File: config.mk
export PLATFORM = asap7
export DESIGN_NAME = control_sequencer
export DESIGN_NICKNAME = d
export VERILOG_FILES = /design/src/rtl/control_sequencer.sv
export SDC_FILE = /design/constraint.sdc
export NUM_CORES = 1
export LEC_CHECK = 0
export ABC_AREA = 1
export BUFFER_PORTS_ARGS = -buffer_cell BUFx2_ASAP7_75t_R
export CAP_MARGIN = 5
export CELL_PAD_IN_SITES_DETAIL_PLACEMENT = 1
export CELL_PAD_IN_SITES_GLOBAL_PLACEMENT = 1
export CORE_MARGIN = 1
export CORE_UTILIZATION = 32
export CORNER = TC
export DETAILED_ROUTE_END_ITERATION = 12
export PLACE_DENSITY_LB_ADDON = 0.15
export SYNTH_ARGS = -nofsm -noshare
export SYNTH_HDL_FRONTEND = slang
export SYNTH_SLANG_ARGS = --single-unit
export TNS_END_PERCENT = 50
File: constraint.sdc
# times in ps, capacitances in fF
create_clock -name Clock -period 340 [get_ports Clock]
set_clock_uncertainty 10 [all_clocks]
set_input_delay 0 -clock Clock [delete_from_list [all_inputs] [get_ports Clock]]
set_output_delay 0 -clock Clock [all_outputs]
set_load 0.5 [all_outputs]
File: src/rtl/control_sequencer.sv
// Hardwired fetch/decode/execute sequencer for the ALU_System datapath.
// Optional single-step gate on instruction fetch: define CU_SINGLE_STEP_EN.
//
// state | meaning
// S_RST | clear RF and ARF for RST_CLR_CYCLES cycles
// S_FL  | fetch low byte of instruction, PC++
// S_FH  | fetch high byte of instruction, PC++
// S_EX  | execute opcode in IR[15:12]
// S_HLT | halted until reset
module control_sequencer #(
  parameter int unsigned RST_CLR_CYCLES = 1
) (
  input  logic       Clock,
  input  logic       Reset_N,
  input  logic [7:0] IR_High,
  input  logic [3:0] ALU_ZCNO,
`ifdef CU_SINGLE_STEP_EN
  input  logic       Step,
`endif
  output logic [1:0] MuxASel,
  output logic [1:0] MuxBSel,
  output logic       MuxCSel,
  output logic [2:0] RF_OutASel,
  output logic [2:0] RF_OutBSel,
  output logic [1:0] RF_FunSel,
  output logic [3:0] RF_TSel,
  output logic [3:0] RF_RSel,
  output logic [3:0] ALU_FunSel,
  output logic [1:0] ARF_OutASel,
  output logic [1:0] ARF_OutBSel,
  output logic [1:0] ARF_FunSel,
  output logic [3:0] ARF_RSel,
  output logic [1:0] IR_Funsel,
  output logic       IR_Enable,
  output logic       IR_LH,
  output logic       Mem_WR,
  output logic       Mem_CS,
  output logic       Halted
);

  typedef enum logic [2:0] {S_RST, S_FL, S_FH, S_EX, S_HLT} state_t;

  localparam logic [1:0] RST_LAST = 2'(RST_CLR_CYCLES - 1);

  state_t     state_q, state_d;
  logic [1:0] cnt_q, cnt_d;
  logic       step_ok;
  logic [3:0] opcode;
  logic [1:0] rd, rs;
  logic [3:0] rd_onehot;
  logic       zero_flag;
  logic       unused_flags;

`ifdef CU_SINGLE_STEP_EN
  assign step_ok = Step;
`else
  assign step_ok = 1'b1;
`endif

  assign opcode       = IR_High[7:4];
  assign rd           = IR_High[3:2];
  assign rs           = IR_High[1:0];
  assign rd_onehot    = 4'b1000 >> rd;
  assign zero_flag    = ALU_ZCNO[3];
  assign unused_flags = ^ALU_ZCNO[2:0];

  always_ff @(posedge Clock) begin
    if (!Reset_N) begin
      state_q <= S_RST;
      cnt_q   <= 2'd0;
    end else begin
      state_q <= state_d;
      cnt_q   <= cnt_d;
    end
  end

  always_comb begin
    state_d = state_q;
    cnt_d   = cnt_q;
    case (state_q)
      S_RST: begin
        if (cnt_q == RST_LAST) begin
          state_d = S_FL;
          cnt_d   = 2'd0;
        end else begin
          cnt_d = cnt_q + 2'd1;
        end
      end
      S_FL:    if (step_ok) state_d = S_FH;
      S_FH:    state_d = S_EX;
      S_EX:    state_d = (opcode == 4'hF) ? S_HLT : S_FL;
      S_HLT:   state_d = S_HLT;
      default: state_d = S_RST;
    endcase
  end

  always_comb begin
    MuxASel     = 2'b00;
    MuxBSel     = 2'b00;
    MuxCSel     = 1'b0;
    RF_OutASel  = 3'b000;
    RF_OutBSel  = 3'b000;
    RF_FunSel   = 2'b10;
    RF_TSel     = 4'b0000;
    RF_RSel     = 4'b0000;
    ALU_FunSel  = 4'b0000;
    ARF_OutASel = 2'b00;
    ARF_OutBSel = 2'b00;
    ARF_FunSel  = 2'b10;
    ARF_RSel    = 4'b0000;
    IR_Funsel   = 2'b10;
    IR_Enable   = 1'b0;
    IR_LH       = 1'b0;
    Mem_WR      = 1'b0;
    Mem_CS      = 1'b1;
    Halted      = 1'b0;
    case (state_q)
      S_RST: begin
        RF_FunSel  = 2'b11;
        RF_RSel    = 4'b1111;
        RF_TSel    = 4'b1111;
        ARF_FunSel = 2'b11;
        ARF_RSel   = 4'b1110;
      end
      S_FL, S_FH: begin
        // a stalled single-step fetch keeps the bus idle
        if (state_q == S_FH || step_ok) begin
          Mem_CS     = 1'b0;
          IR_Enable  = 1'b1;
          IR_LH      = (state_q == S_FH);
          ARF_FunSel = 2'b01;
          ARF_RSel   = 4'b1000;
        end
      end
      S_EX: begin
        case (opcode)
          4'h1: begin
            MuxASel = 2'b10;
            RF_RSel = rd_onehot;
          end
          4'h2: begin
            ARF_OutBSel = 2'b01;
            Mem_CS      = 1'b0;
            MuxASel     = 2'b01;
            RF_RSel     = rd_onehot;
          end
          4'h3: begin
            RF_OutBSel  = {1'b1, rs};
            ALU_FunSel  = 4'b0001;
            ARF_OutBSel = 2'b01;
            Mem_CS      = 1'b0;
            Mem_WR      = 1'b1;
          end
          4'h4: begin
            RF_OutBSel = {1'b1, rs};
            ALU_FunSel = 4'b0001;
            RF_RSel    = rd_onehot;
          end
          4'h5, 4'h6, 4'h7: begin
            RF_OutASel = {1'b1, rd};
            RF_OutBSel = {1'b1, rs};
            ALU_FunSel = (opcode == 4'h5) ? 4'b0100 :
                         (opcode == 4'h6) ? 4'b0110 : 4'b0111;
            RF_RSel    = rd_onehot;
          end
          4'h8: begin
            MuxBSel  = 2'b10;
            ARF_RSel = 4'b0100;
          end
          4'h9, 4'hA: begin
            if (opcode == 4'h9 || !zero_flag) begin
              MuxBSel  = 2'b10;
              ARF_RSel = 4'b1000;
            end
          end
          default: ;
        endcase
      end
      S_HLT:   Halted = 1'b1;
      default: ;
    endcase
  end

endmodule

Yosys cells after proc, flatten, opt, wreduce, memory -nomap -nowiden. Cells that the tools add are included.

Flip-flop bits (word level): 5. Output and inout port bits: 42.

Add/subtract/negate cells: 1. Shift-type cells: 1. Reduce and logical (&&, ||, !) cells: 11. Multiplexer cells: 34. Eq/ne operators: 16.

Operator list (number): 3-bit 2-to-1 mux (7); 4-bit by 3-bit equality test with 1-bit output (second input constant) (4); 4-bit equality test (second input constant) (4); 4-bit one-hot mux with 2 select lines (2); 3-bit one-hot mux with 5 select lines (1); 4-bit 2-to-1 mux (3); 2-bit one-hot mux with 2 select lines (3); 4-bit one-hot mux with 3 select lines (1); 1-bit 2-to-1 mux (10); 2-bit 2-to-1 mux (5); 4-bit by 2-bit equality test with 1-bit output (second input constant) (2); 2-bit OR reduction (4); 3-bit by 2-bit equality test with 1-bit output (second input constant) (2); 3-bit one-hot mux with 2 select lines (1); 6-bit OR reduction (1); 5-bit OR reduction (1); 4-bit by 1-bit equality test with 1-bit output (second input constant) (1); 4-bit by 2-bit >> shifter with 4-bit output (first input constant) (1); 3-bit by 1-bit equality test with 1-bit output (second input constant) (1); 3-bit equality test (second input constant) (1); 3-bit logical NOT (1); 3-bit OR reduction (1); 2-bit by 1-bit adder with 2-bit output (second input constant) (1); 2-bit logical NOT (1); 4 further kinds (4).

Longest topological paths before layout. Gate-level depths: netlist (run 1).

Depth after elaboration: 5. Gate-level depth with buffers: 6.

Worst setup path before layout (run 1). No wires, ideal clock.

Path type: register to register. From: register state_q[2]. To: register cnt_q[1]. Cell stages (with the launch flop): 5. Clock period less this slack: 188.7 ps. Arrival: 157.8 ps. Data required time: 309.1 ps. Setup slack: 151.3 ps. Path through: DFFHQNx1 > AND3x2 > BUFx12f > OAI21x1 > AOI21x1.

Cells in the longest elaborated chain, start to end: 1.

RTL lines: start: declaration (line 45) `state_t state_q, state_d;`; start signal: assignment (line 72) `state_q <= state_d;`; 3-bit logical NOT (line 80) `case (state_q)`; end signal: assignment (line 73) `cnt_q <= cnt_d;`; end: declaration (line 46) `logic [1:0] cnt_q, cnt_d;`.

Every way passes these cells. A chain may end at the register's enable or synchronous reset.

Final worst setup path (run 1).
From: register state_q[1]. To: output Mem_CS.

Cells in the longest elaborated chain, start to end: 3. Elaborated cells on any way between the ends: 5.

RTL lines: 3-bit by 2-bit equality test with 1-bit output or 3-bit by 1-bit equality test with 1-bit output (tied branches) (line 117) `case (state_q)`; 2-bit OR reduction (line 117); 1-bit one-hot mux with 2 select lines (*) (line 117); end: declaration (line 37) `output logic Mem_CS,`.

Every way passes the cells marked *; elsewhere a longest branch is shown, timed or not.

==> results of run 1 <==
logic make-up after synthesis:
group           count (synthesis)  synth area share
simple gates                   46             0.418
flops                           5             0.135
compound gates                 19             0.185
other cells                     2           0.00810
buf+inv                        39             0.254
Yosys cell counts (2+ instances only):
cell	instances	area (sq um)
OAI21x1_ASAP7_75t_R	6	0.700
INVx1_ASAP7_75t_R	15	0.656
AOI21x1_ASAP7_75t_R	5	0.583
AND3x1_ASAP7_75t_R	11	0.962
AO21x1_ASAP7_75t_R	7	0.612
NOR2x2_ASAP7_75t_R	2	0.292
AND4x1_ASAP7_75t_R	4	0.408
DFFHQNx1_ASAP7_75t_R	5	1.46
NOR2x1_ASAP7_75t_R	15	1.31
NAND2x1_ASAP7_75t_R	5	0.437
AND2x2_ASAP7_75t_R	4	0.350
BUFx2_ASAP7_75t_R	18	1.31
path summary, 6_finish.rpt:
| check | startpoint | end | slack, ps |
|---|---|---|---|
| hold / removal | IR_High[6] | state_q[0] | -0.03 |
| setup / recovery | state_q[1] | Mem_CS | 78 |
| setup reg to reg | state_q[1] | state_q[2] | 134 |
| hold reg to reg | cnt_q[1] | cnt_q[1] | 70 |
power by group:
part	leakage [nW]	switching (mW)	internal [mW]
Combinational	10.5	0.0184	0.0167
Sequential	1.11	0.00176	0.0185
Clock	0.273	0.00725	0.0118
worst min-delay path, stage by stage:
cell                 delay, ps
BUFx2_ASAP7_75t_R           23
NAND3x1_ASAP7_75t_R         14
AOI21x1_ASAP7_75t_R         13
NOR2x1_ASAP7_75t_R           9
routing by layer:
layer  wire length [um]  vias up  global-route usage
M1                    -      392                   -
M2                   88      427               0.101
M3                  109       58               0.102
M4                   32       31              0.0319
M5                   20        0              0.0281
M6                    0        0                   0
M7                    0        -                   0
sequential cells by signal, summed over array words and instances (netlist names):
register	cells
state_q	3
cnt_q	2
final cells by class:
cell class              instances  area, sq um  area share
flip-flops and latches          5         1.46       0.104
well taps                      42         1.22      0.0870
clock buffers                   4        0.292      0.0207
inverters                      18        0.933      0.0663
tie cells                      10        0.437      0.0311
repair buffers                 44         3.21       0.228
multi-input cells              65         6.52       0.463
cell usage in the layout, fill, tap and decap left out, types with 4 or more instances in the layout:
master | synthesis | layout
AND3x1_ASAP7_75t_R | 11 | 11
AND2x2_ASAP7_75t_R | 4 | 4
TIELOx1_ASAP7_75t_R | 1 | 8
BUFx2_ASAP7_75t_R | 18 | 48
NOR2x1_ASAP7_75t_R | 15 | 15
AND4x1_ASAP7_75t_R | 4 | 4
OAI21x1_ASAP7_75t_R | 6 | 6
NAND2x1_ASAP7_75t_R | 5 | 5
AO21x1_ASAP7_75t_R | 7 | 7
INVx1_ASAP7_75t_R | 15 | 15
AOI21x1_ASAP7_75t_R | 5 | 5
DFFHQNx1_ASAP7_75t_R | 5 | 5
stage by stage:
stage	setup WS (ps)	power, mW
detailed placement	119	0.0559
global route	67.6	0.0786
finish	77.8	0.0744
global placement	120	0.0556
CTS	78.4	0.0752
floorplan	151	0.0500
==> results.md, run 1 <==
Outcome:
- The flow ran to the end, but the final reports show violations.
- The checks that failed: negative hold slack.

Critical path:
- The count of buffer and inverter cells on the critical path is 2.
- STA classifies the critical path endpoint as an output pin.
- On the critical path, the stage with the largest delay is an instance of DFFHQNx1_ASAP7_75t_R.
- The delay contributed by the slowest stage of the critical path is 81 ps.
- Of all nets on the critical path, the largest fanout is 10.
- The most frequent cell on the critical path is NOR2x2_ASAP7_75t_R.
- The category of the critical setup timing path is reg -> out.
- Broken down by cell family, the worst path's largest delay share belongs to simple AND/OR/NAND/NOR gates.
- Traced cell by cell, the critical path runs through NOR2x2, NAND2x2, INVx3, AND3x4, NOR2x2, BUFx2.
- The worst setup path is launched from a flop.
- The required time reported for the critical path endpoint is 330 ps.
- The data arrival at the endpoint of the critical path is 252 ps.
- In this run the number of cells on the critical path is 6.
- The cell depth of the worst flop-to-flop path is 5.

Synthesis:
- Of the synthesized area, sequential elements account for 0.135.
- Counting every instance in the synthesized netlist gives 111.
- The number of library cell types mapped by synthesis is 26.
- The average instance area after synthesis is between 0.09 and 0.1 sq um.
- For this run, the number of Yosys warnings is 1.
- Among all flip-flop cells after synthesis, the most frequent one is DFFHQNx1_ASAP7_75t_R.
- After synthesis the cells add up to 10.8 sq um.
- The synthesis-stage register bit count is 5.
- The proportion of synthesized flip-flops having asynchronous set or reset is 0.

Finish:
- The number of inserted diodes is 0.
- The area overhead of the layout relative to synthesis is 30.2%.
- The fill cell total of the finished layout is 276.
- For this run, the share of the core covered by cells in the final layout is 0.429.
- The count of placed standard cells in the final layout, fillers left out is 188.
- At the end of the flow, the number of nets in the layout was 161.
- The fraction of final layout cells with drive strength greater than 1 is 0.425.
- The finished cells cover 14.1 sq um.

Timing:
- The worst pin sits at a relative slew slack of 0.766.
- In the finished design, the share of the clock period the worst path needs comes to 0.771.
- The count of pins over their slew limit is 0.
- The actual slew at the worst max-slew pin is 75.0 ps.
- Across all hold checks on the routed design, the worst slack comes to -0.0322 ps.
- The total count of hold-check failures in the final report is 1.
- Setup violations remaining at the end of the flow were counted as 0.
- Static timing analysis puts the maximum clock frequency at 3810 MHz.
- The setup TNS is 0 ps.
- Setup repair after global routing left no endpoint under its margin.
- The shortest period the worst path allows is 262 ps.

Floorplan:
- The number of ports placed on the die boundary is 56.
- The width of the die is around 7.8 um.
- The floorplan step defined a core boundary enclosing between 30 and 40 sq um.
- The die outline area is 61.0 sq um.
- The standard-cell row count is 21.
- From bottom edge to top edge, the die measures 7.81 um.
- The initial standard-cell utilization of the core is 0.330.

Global routing:
- The first global-routing pass estimated 414 um of wire.
- The via count of the first global-routing pass is 1,006.
- For this run the aggregate overflow at the end of global routing stands at 0.
- The global-route usage over all layers is 0.0533.
- Entering global routing, the biggest net connects 12 pins.

Placed design:
- The number of cells after detailed placement is 182.
- The placed instances occupy a cell area of 13.6 sq um.
- The last weighted congestion value of the routability-driven placer is between 0.4 and 0.5.
- The sum of net half-perimeters after detailed placement is 223 um.
- The count of buffers inserted at the top-level ports is 42.

Detailed routing:
- The final layout contains routed wiring with a total length of 251 um.
- For this run, design rule violations remaining after detail routing come to 0.
- The routed layout has around 900 vias.
- The first detailed-routing pass took 2 iterations.
- The detailed-route vias per instance is 4.83.
- The final antenna-violating net count is 0.
- The DRC marker count from the first detailed-route iteration is 14.
- After detailed routing, the average wire length per cell comes to between 1 and 1.5 um.

Clock tree:
- For this design, the sink count on the clock tree is 5.
- The number of instances resized during post-cts repair is 0.
- The number of buffers created by CTS is 3.
- The later pin in the worst-skew pair is clocked with a latency of about 36 ps.
- Clock-pin slew was measured on the worst setup and hold paths at about 13 ps.
- The number of hold buffers added after CTS was 2.
- The number of buffers on the longest clock path is 2.
- Post-CTS timing repair inserted 0 buffers for setup.
- TritonCTS built the clock tree.
- CTS placed an instance of BUFx2_ASAP7_75t_R at the clock tree root.
- In this run the number of H-tree levels came out at 1.

Run:
- The max-capacitance violation count is 0.

Pwr:
- Across the VDD grid, the largest voltage drop is 2.42 mV.
- Dividing total power by cell area gives a power density of ~5300 nW/um^2.
- The static leakage power is 11.9 nW.

Worst hold path:
- The worst hold path stage count is 4.
- The path class of the tightest hold or removal check is in -> reg.
No activity file was read; power rests on OpenSTA's default activity.
==> run 2: changes to the inputs <==
--- a/config.mk
+++ b/config.mk
@@ -11,7 +11,7 @@
 export CELL_PAD_IN_SITES_DETAIL_PLACEMENT = 1
 export CELL_PAD_IN_SITES_GLOBAL_PLACEMENT = 1
 export CORE_MARGIN = 1
-export CORE_UTILIZATION = 32
+export CORE_UTILIZATION = 30
 export CORNER = TC
 export DETAILED_ROUTE_END_ITERATION = 12
 export PLACE_DENSITY_LB_ADDON = 0.15
==> constraint.sdc (replaced) <==
# times in ps, capacitances in fF
create_clock -name Clock -period 244 [get_ports Clock]
set_clock_uncertainty 10 [all_clocks]
set_input_delay 0 -clock Clock [delete_from_list [all_inputs] [get_ports Clock]]
set_output_delay 0 -clock Clock [all_outputs]
set_load 0.5 [all_outputs]
==> run 2 against run 1 <==
Net effect: the flow now finishes without violations; die area grew 5.0%; register-to-register slack lost 86 ps; worst setup slack lost 70 ps; clock-buffer cell count is the same; wire length grew 4.0%; via count grew 5.2%; non-clock buffer count grew 6; final area grew 5.0%; clock power grew 39%; combinational power grew 53%; first-iteration DRC count shrank 43%; sequential power grew 37%.
==> results.md, run 2 (synthesized netlist as in run 1, its figures left out) <==
Placed design:
- The sum of net half-perimeters after detailed placement is 231 um.
- The congestion estimate from routability-driven global placement came to 0.500.
- During placement, the flow inserted port buffers numbering 42.
- The number of cells after detailed placement is between 150 and 200.

Detailed routing:
- The detailed-route vias per instance is around 4.9.
- The via total after detailed routing is 955.
- For this run, design rule violations remaining after detail routing come to 0.
- The final antenna-violating net count is 0.
- The DRC marker count from the first detailed-route iteration is 8.
- The average wire per standard cell is 1.35 um.
- For this block, the routed nets add up to 261 um of wire.
- The number of detailed-route iterations in the first pass is 2.

Floorplan:
- The total area inside the core boundary comes to 33.7 sq um.
- The width of the die is 8.00 um.
- The die outline area is 64.0 sq um.
- The vertical die dimension is around 8.0 um.
- For this design the top-level I/O count stands at 56.
- For this configuration, the core starts out at a cell density of 0.321.
- The initialized floorplan defines 21 standard-cell rows.

Timing:
- Headroom to the max-slew limit came out at 0.847.
- The count of pins over their slew limit was 0.
- The total count of hold-check failures in the final report is 0.
- The shortest period the worst path allows is roughly 240 ps.
- The setup TNS is 0 ps.
- On the final layout, the worst hold slack is 0.0447 ps.
- Setup repair after global routing could not meet its margin everywhere.
- Derived from the worst setup path, the maximum achievable clock frequency is 4240 MHz.
- Dividing the final minimum period by the clock period gives 0.967.
- The number of failing setup endpoints in the final timing report is 0.
- For the pin with the worst max-slew slack, the measured transition is 48.9 ps.

Critical path:
- The worst setup path is of the reg -> out kind.
- The worst setup path is captured at an output pin.
- The required time reported for the critical path endpoint is between 200 and 250 ps.
- The data arrival at the endpoint of the critical path is 226 ps.
- Measured in cells, the most critical reg-to-reg path has a length of 6.
- The top fanout value on the critical path is 5.
- The element type at the critical path start is a flop.

Worst hold path:
- The worst hold path stage count is 4.
- The worst hold path belongs to the class in -> reg.

Global routing:
- The overall overflow remaining after global route is 0.
- The via count of the first global-routing pass is roughly 1,000.
- Entering global routing, the biggest net connects 12 pins.
- In the global route stage, overall resource usage came out at 0.0528.
- The first global-routing pass estimated 444 um of wire.
- The busiest layer in global routing is M2.
- For this run, global-route usage on M4 was measured as 0.0352.
- In the global route stage, M3 resource usage came out at 0.0950.
- The global routing M2 resource utilization is 0.110.

Finish:
- Leaving out fill and tap cells, the most frequent cell in the layout is BUFx2_ASAP7_75t_R.
- The flip-flop count of the largest register after layout is 3.
- The area overhead of the layout relative to synthesis is 36.7%.
- The library cells used most frequently in the layout, excluding fill and tap cells, are 45 x BUFx2_ASAP7_75t_R, 15 x INVx1_ASAP7_75t_R, 15 x NOR2x1_ASAP7_75t_R, 11 x AND3x1_ASAP7_75t_R, 9 x BUFx3_ASAP7_75t_R.
- The number of nets in the layout is 167.
- The share of the core filled with cells is 0.439.
- The number of inserted diodes is 0.
- The largest registers in the layout are state_q x3, cnt_q x2.
- In the final layout, the share of cells above drive strength 1 is 0.454.
- The register containing the most flip-flops in the final layout is state_q.
- The count of placed standard cells in the final layout, fillers left out is 194.

Pwr:
- The largest vdd supply drop is 1.77 mV.
- The areal power density over the cells is 7310 nW/um^2.
- The total design power is 108 uW.
- In this run the static leakage power is 13.1 nW.

Clock tree:
- The cell sitting at the root of the clock tree is a BUFx2_ASAP7_75t_R.
- The clock reaches the later pin of the worst-skew pair after 36 ps.
- The TritonCTS clock tree is done.
- TritonCTS created 3 clock buffers.
- The CTS clock-pin slew for the worst setup and hold paths is 12 ps.
- The number of H-tree levels is 1.
- The number of buffers on the longest clock path is 2.
- The clock net sink count is 5.

Run:
- Across the run, the number of max-cap violations was 0.

Outcome:
- The flow ran to the end, and the final reports show no timing, DRC or antenna violations.
==> run 2: worst paths after layout <==
| kind | from | to | slack [ps] |
|---|---|---|---|
| min | IR_High[7] | state_q[0] | 0.04 |
| max reg2reg | state_q[1] | state_q[2] | 49 |
| max | state_q[0] | RF_RSel[0] | 8 |
| min reg2reg | cnt_q[1] | cnt_q[1] | 69 |
==> run 2: report_power, final <==
part / internal, mW / switching (mW)
Sequential: 0.0260 / 0.00180
Clock: 0.0164 / 0.0101
Combinational: 0.0268 / 0.0270
==> run 2: through the flow <==
stage | instance area [sq um] | worst slack, ps
6_report | 14.8 | 8.06
5_1_grt | 14.8 | -3.01
4_1_cts | 14.6 | 0.546
3_5_place_dp | 13.8 | 35.8
3_3_place_gp | 13.8 | 37.7
2_1_floorplan | 11.2 | 55.3
==> run 2: critical path, cell delays in order (launching register included) <==
cell	delay, ps
DFFHQNx2_ASAP7_75t_R	72
NOR2x2_ASAP7_75t_R	24
BUFx3_ASAP7_75t_R	22
AND3x1_ASAP7_75t_R	24
NAND2x1_ASAP7_75t_R	14
OAI21x1_ASAP7_75t_R	14
BUFx2_ASAP7_75t_R	19
==> run 2: what timing repair did <==
item                                    CTS  global route
hold endpoints to repair                  5             0
gates resized for setup                   2             5
pin swaps                                 2             1
endpoints found under the setup margin    2             9
setup buffers                             2             1
hold buffers                              3             0
==> run 2: metal layers <==
layer | up-vias | wire, um
M1 | 404 | -
M2 | 469 | 101
M3 | 60 | 110
M4 | 22 | 36
M5 | 0 | 13
M6 | 0 | 0
M7 | - | 0
==> run 2: layout make-up <==
type	count	area [sq um]
inverters	18	0.948
clock buffers	4	0.292
flip-flops and latches	5	1.47
tie cells	10	0.437
multi-input cells	65	6.62
fillers	277	18.9
well taps	42	1.22
repair buffers	50	3.78
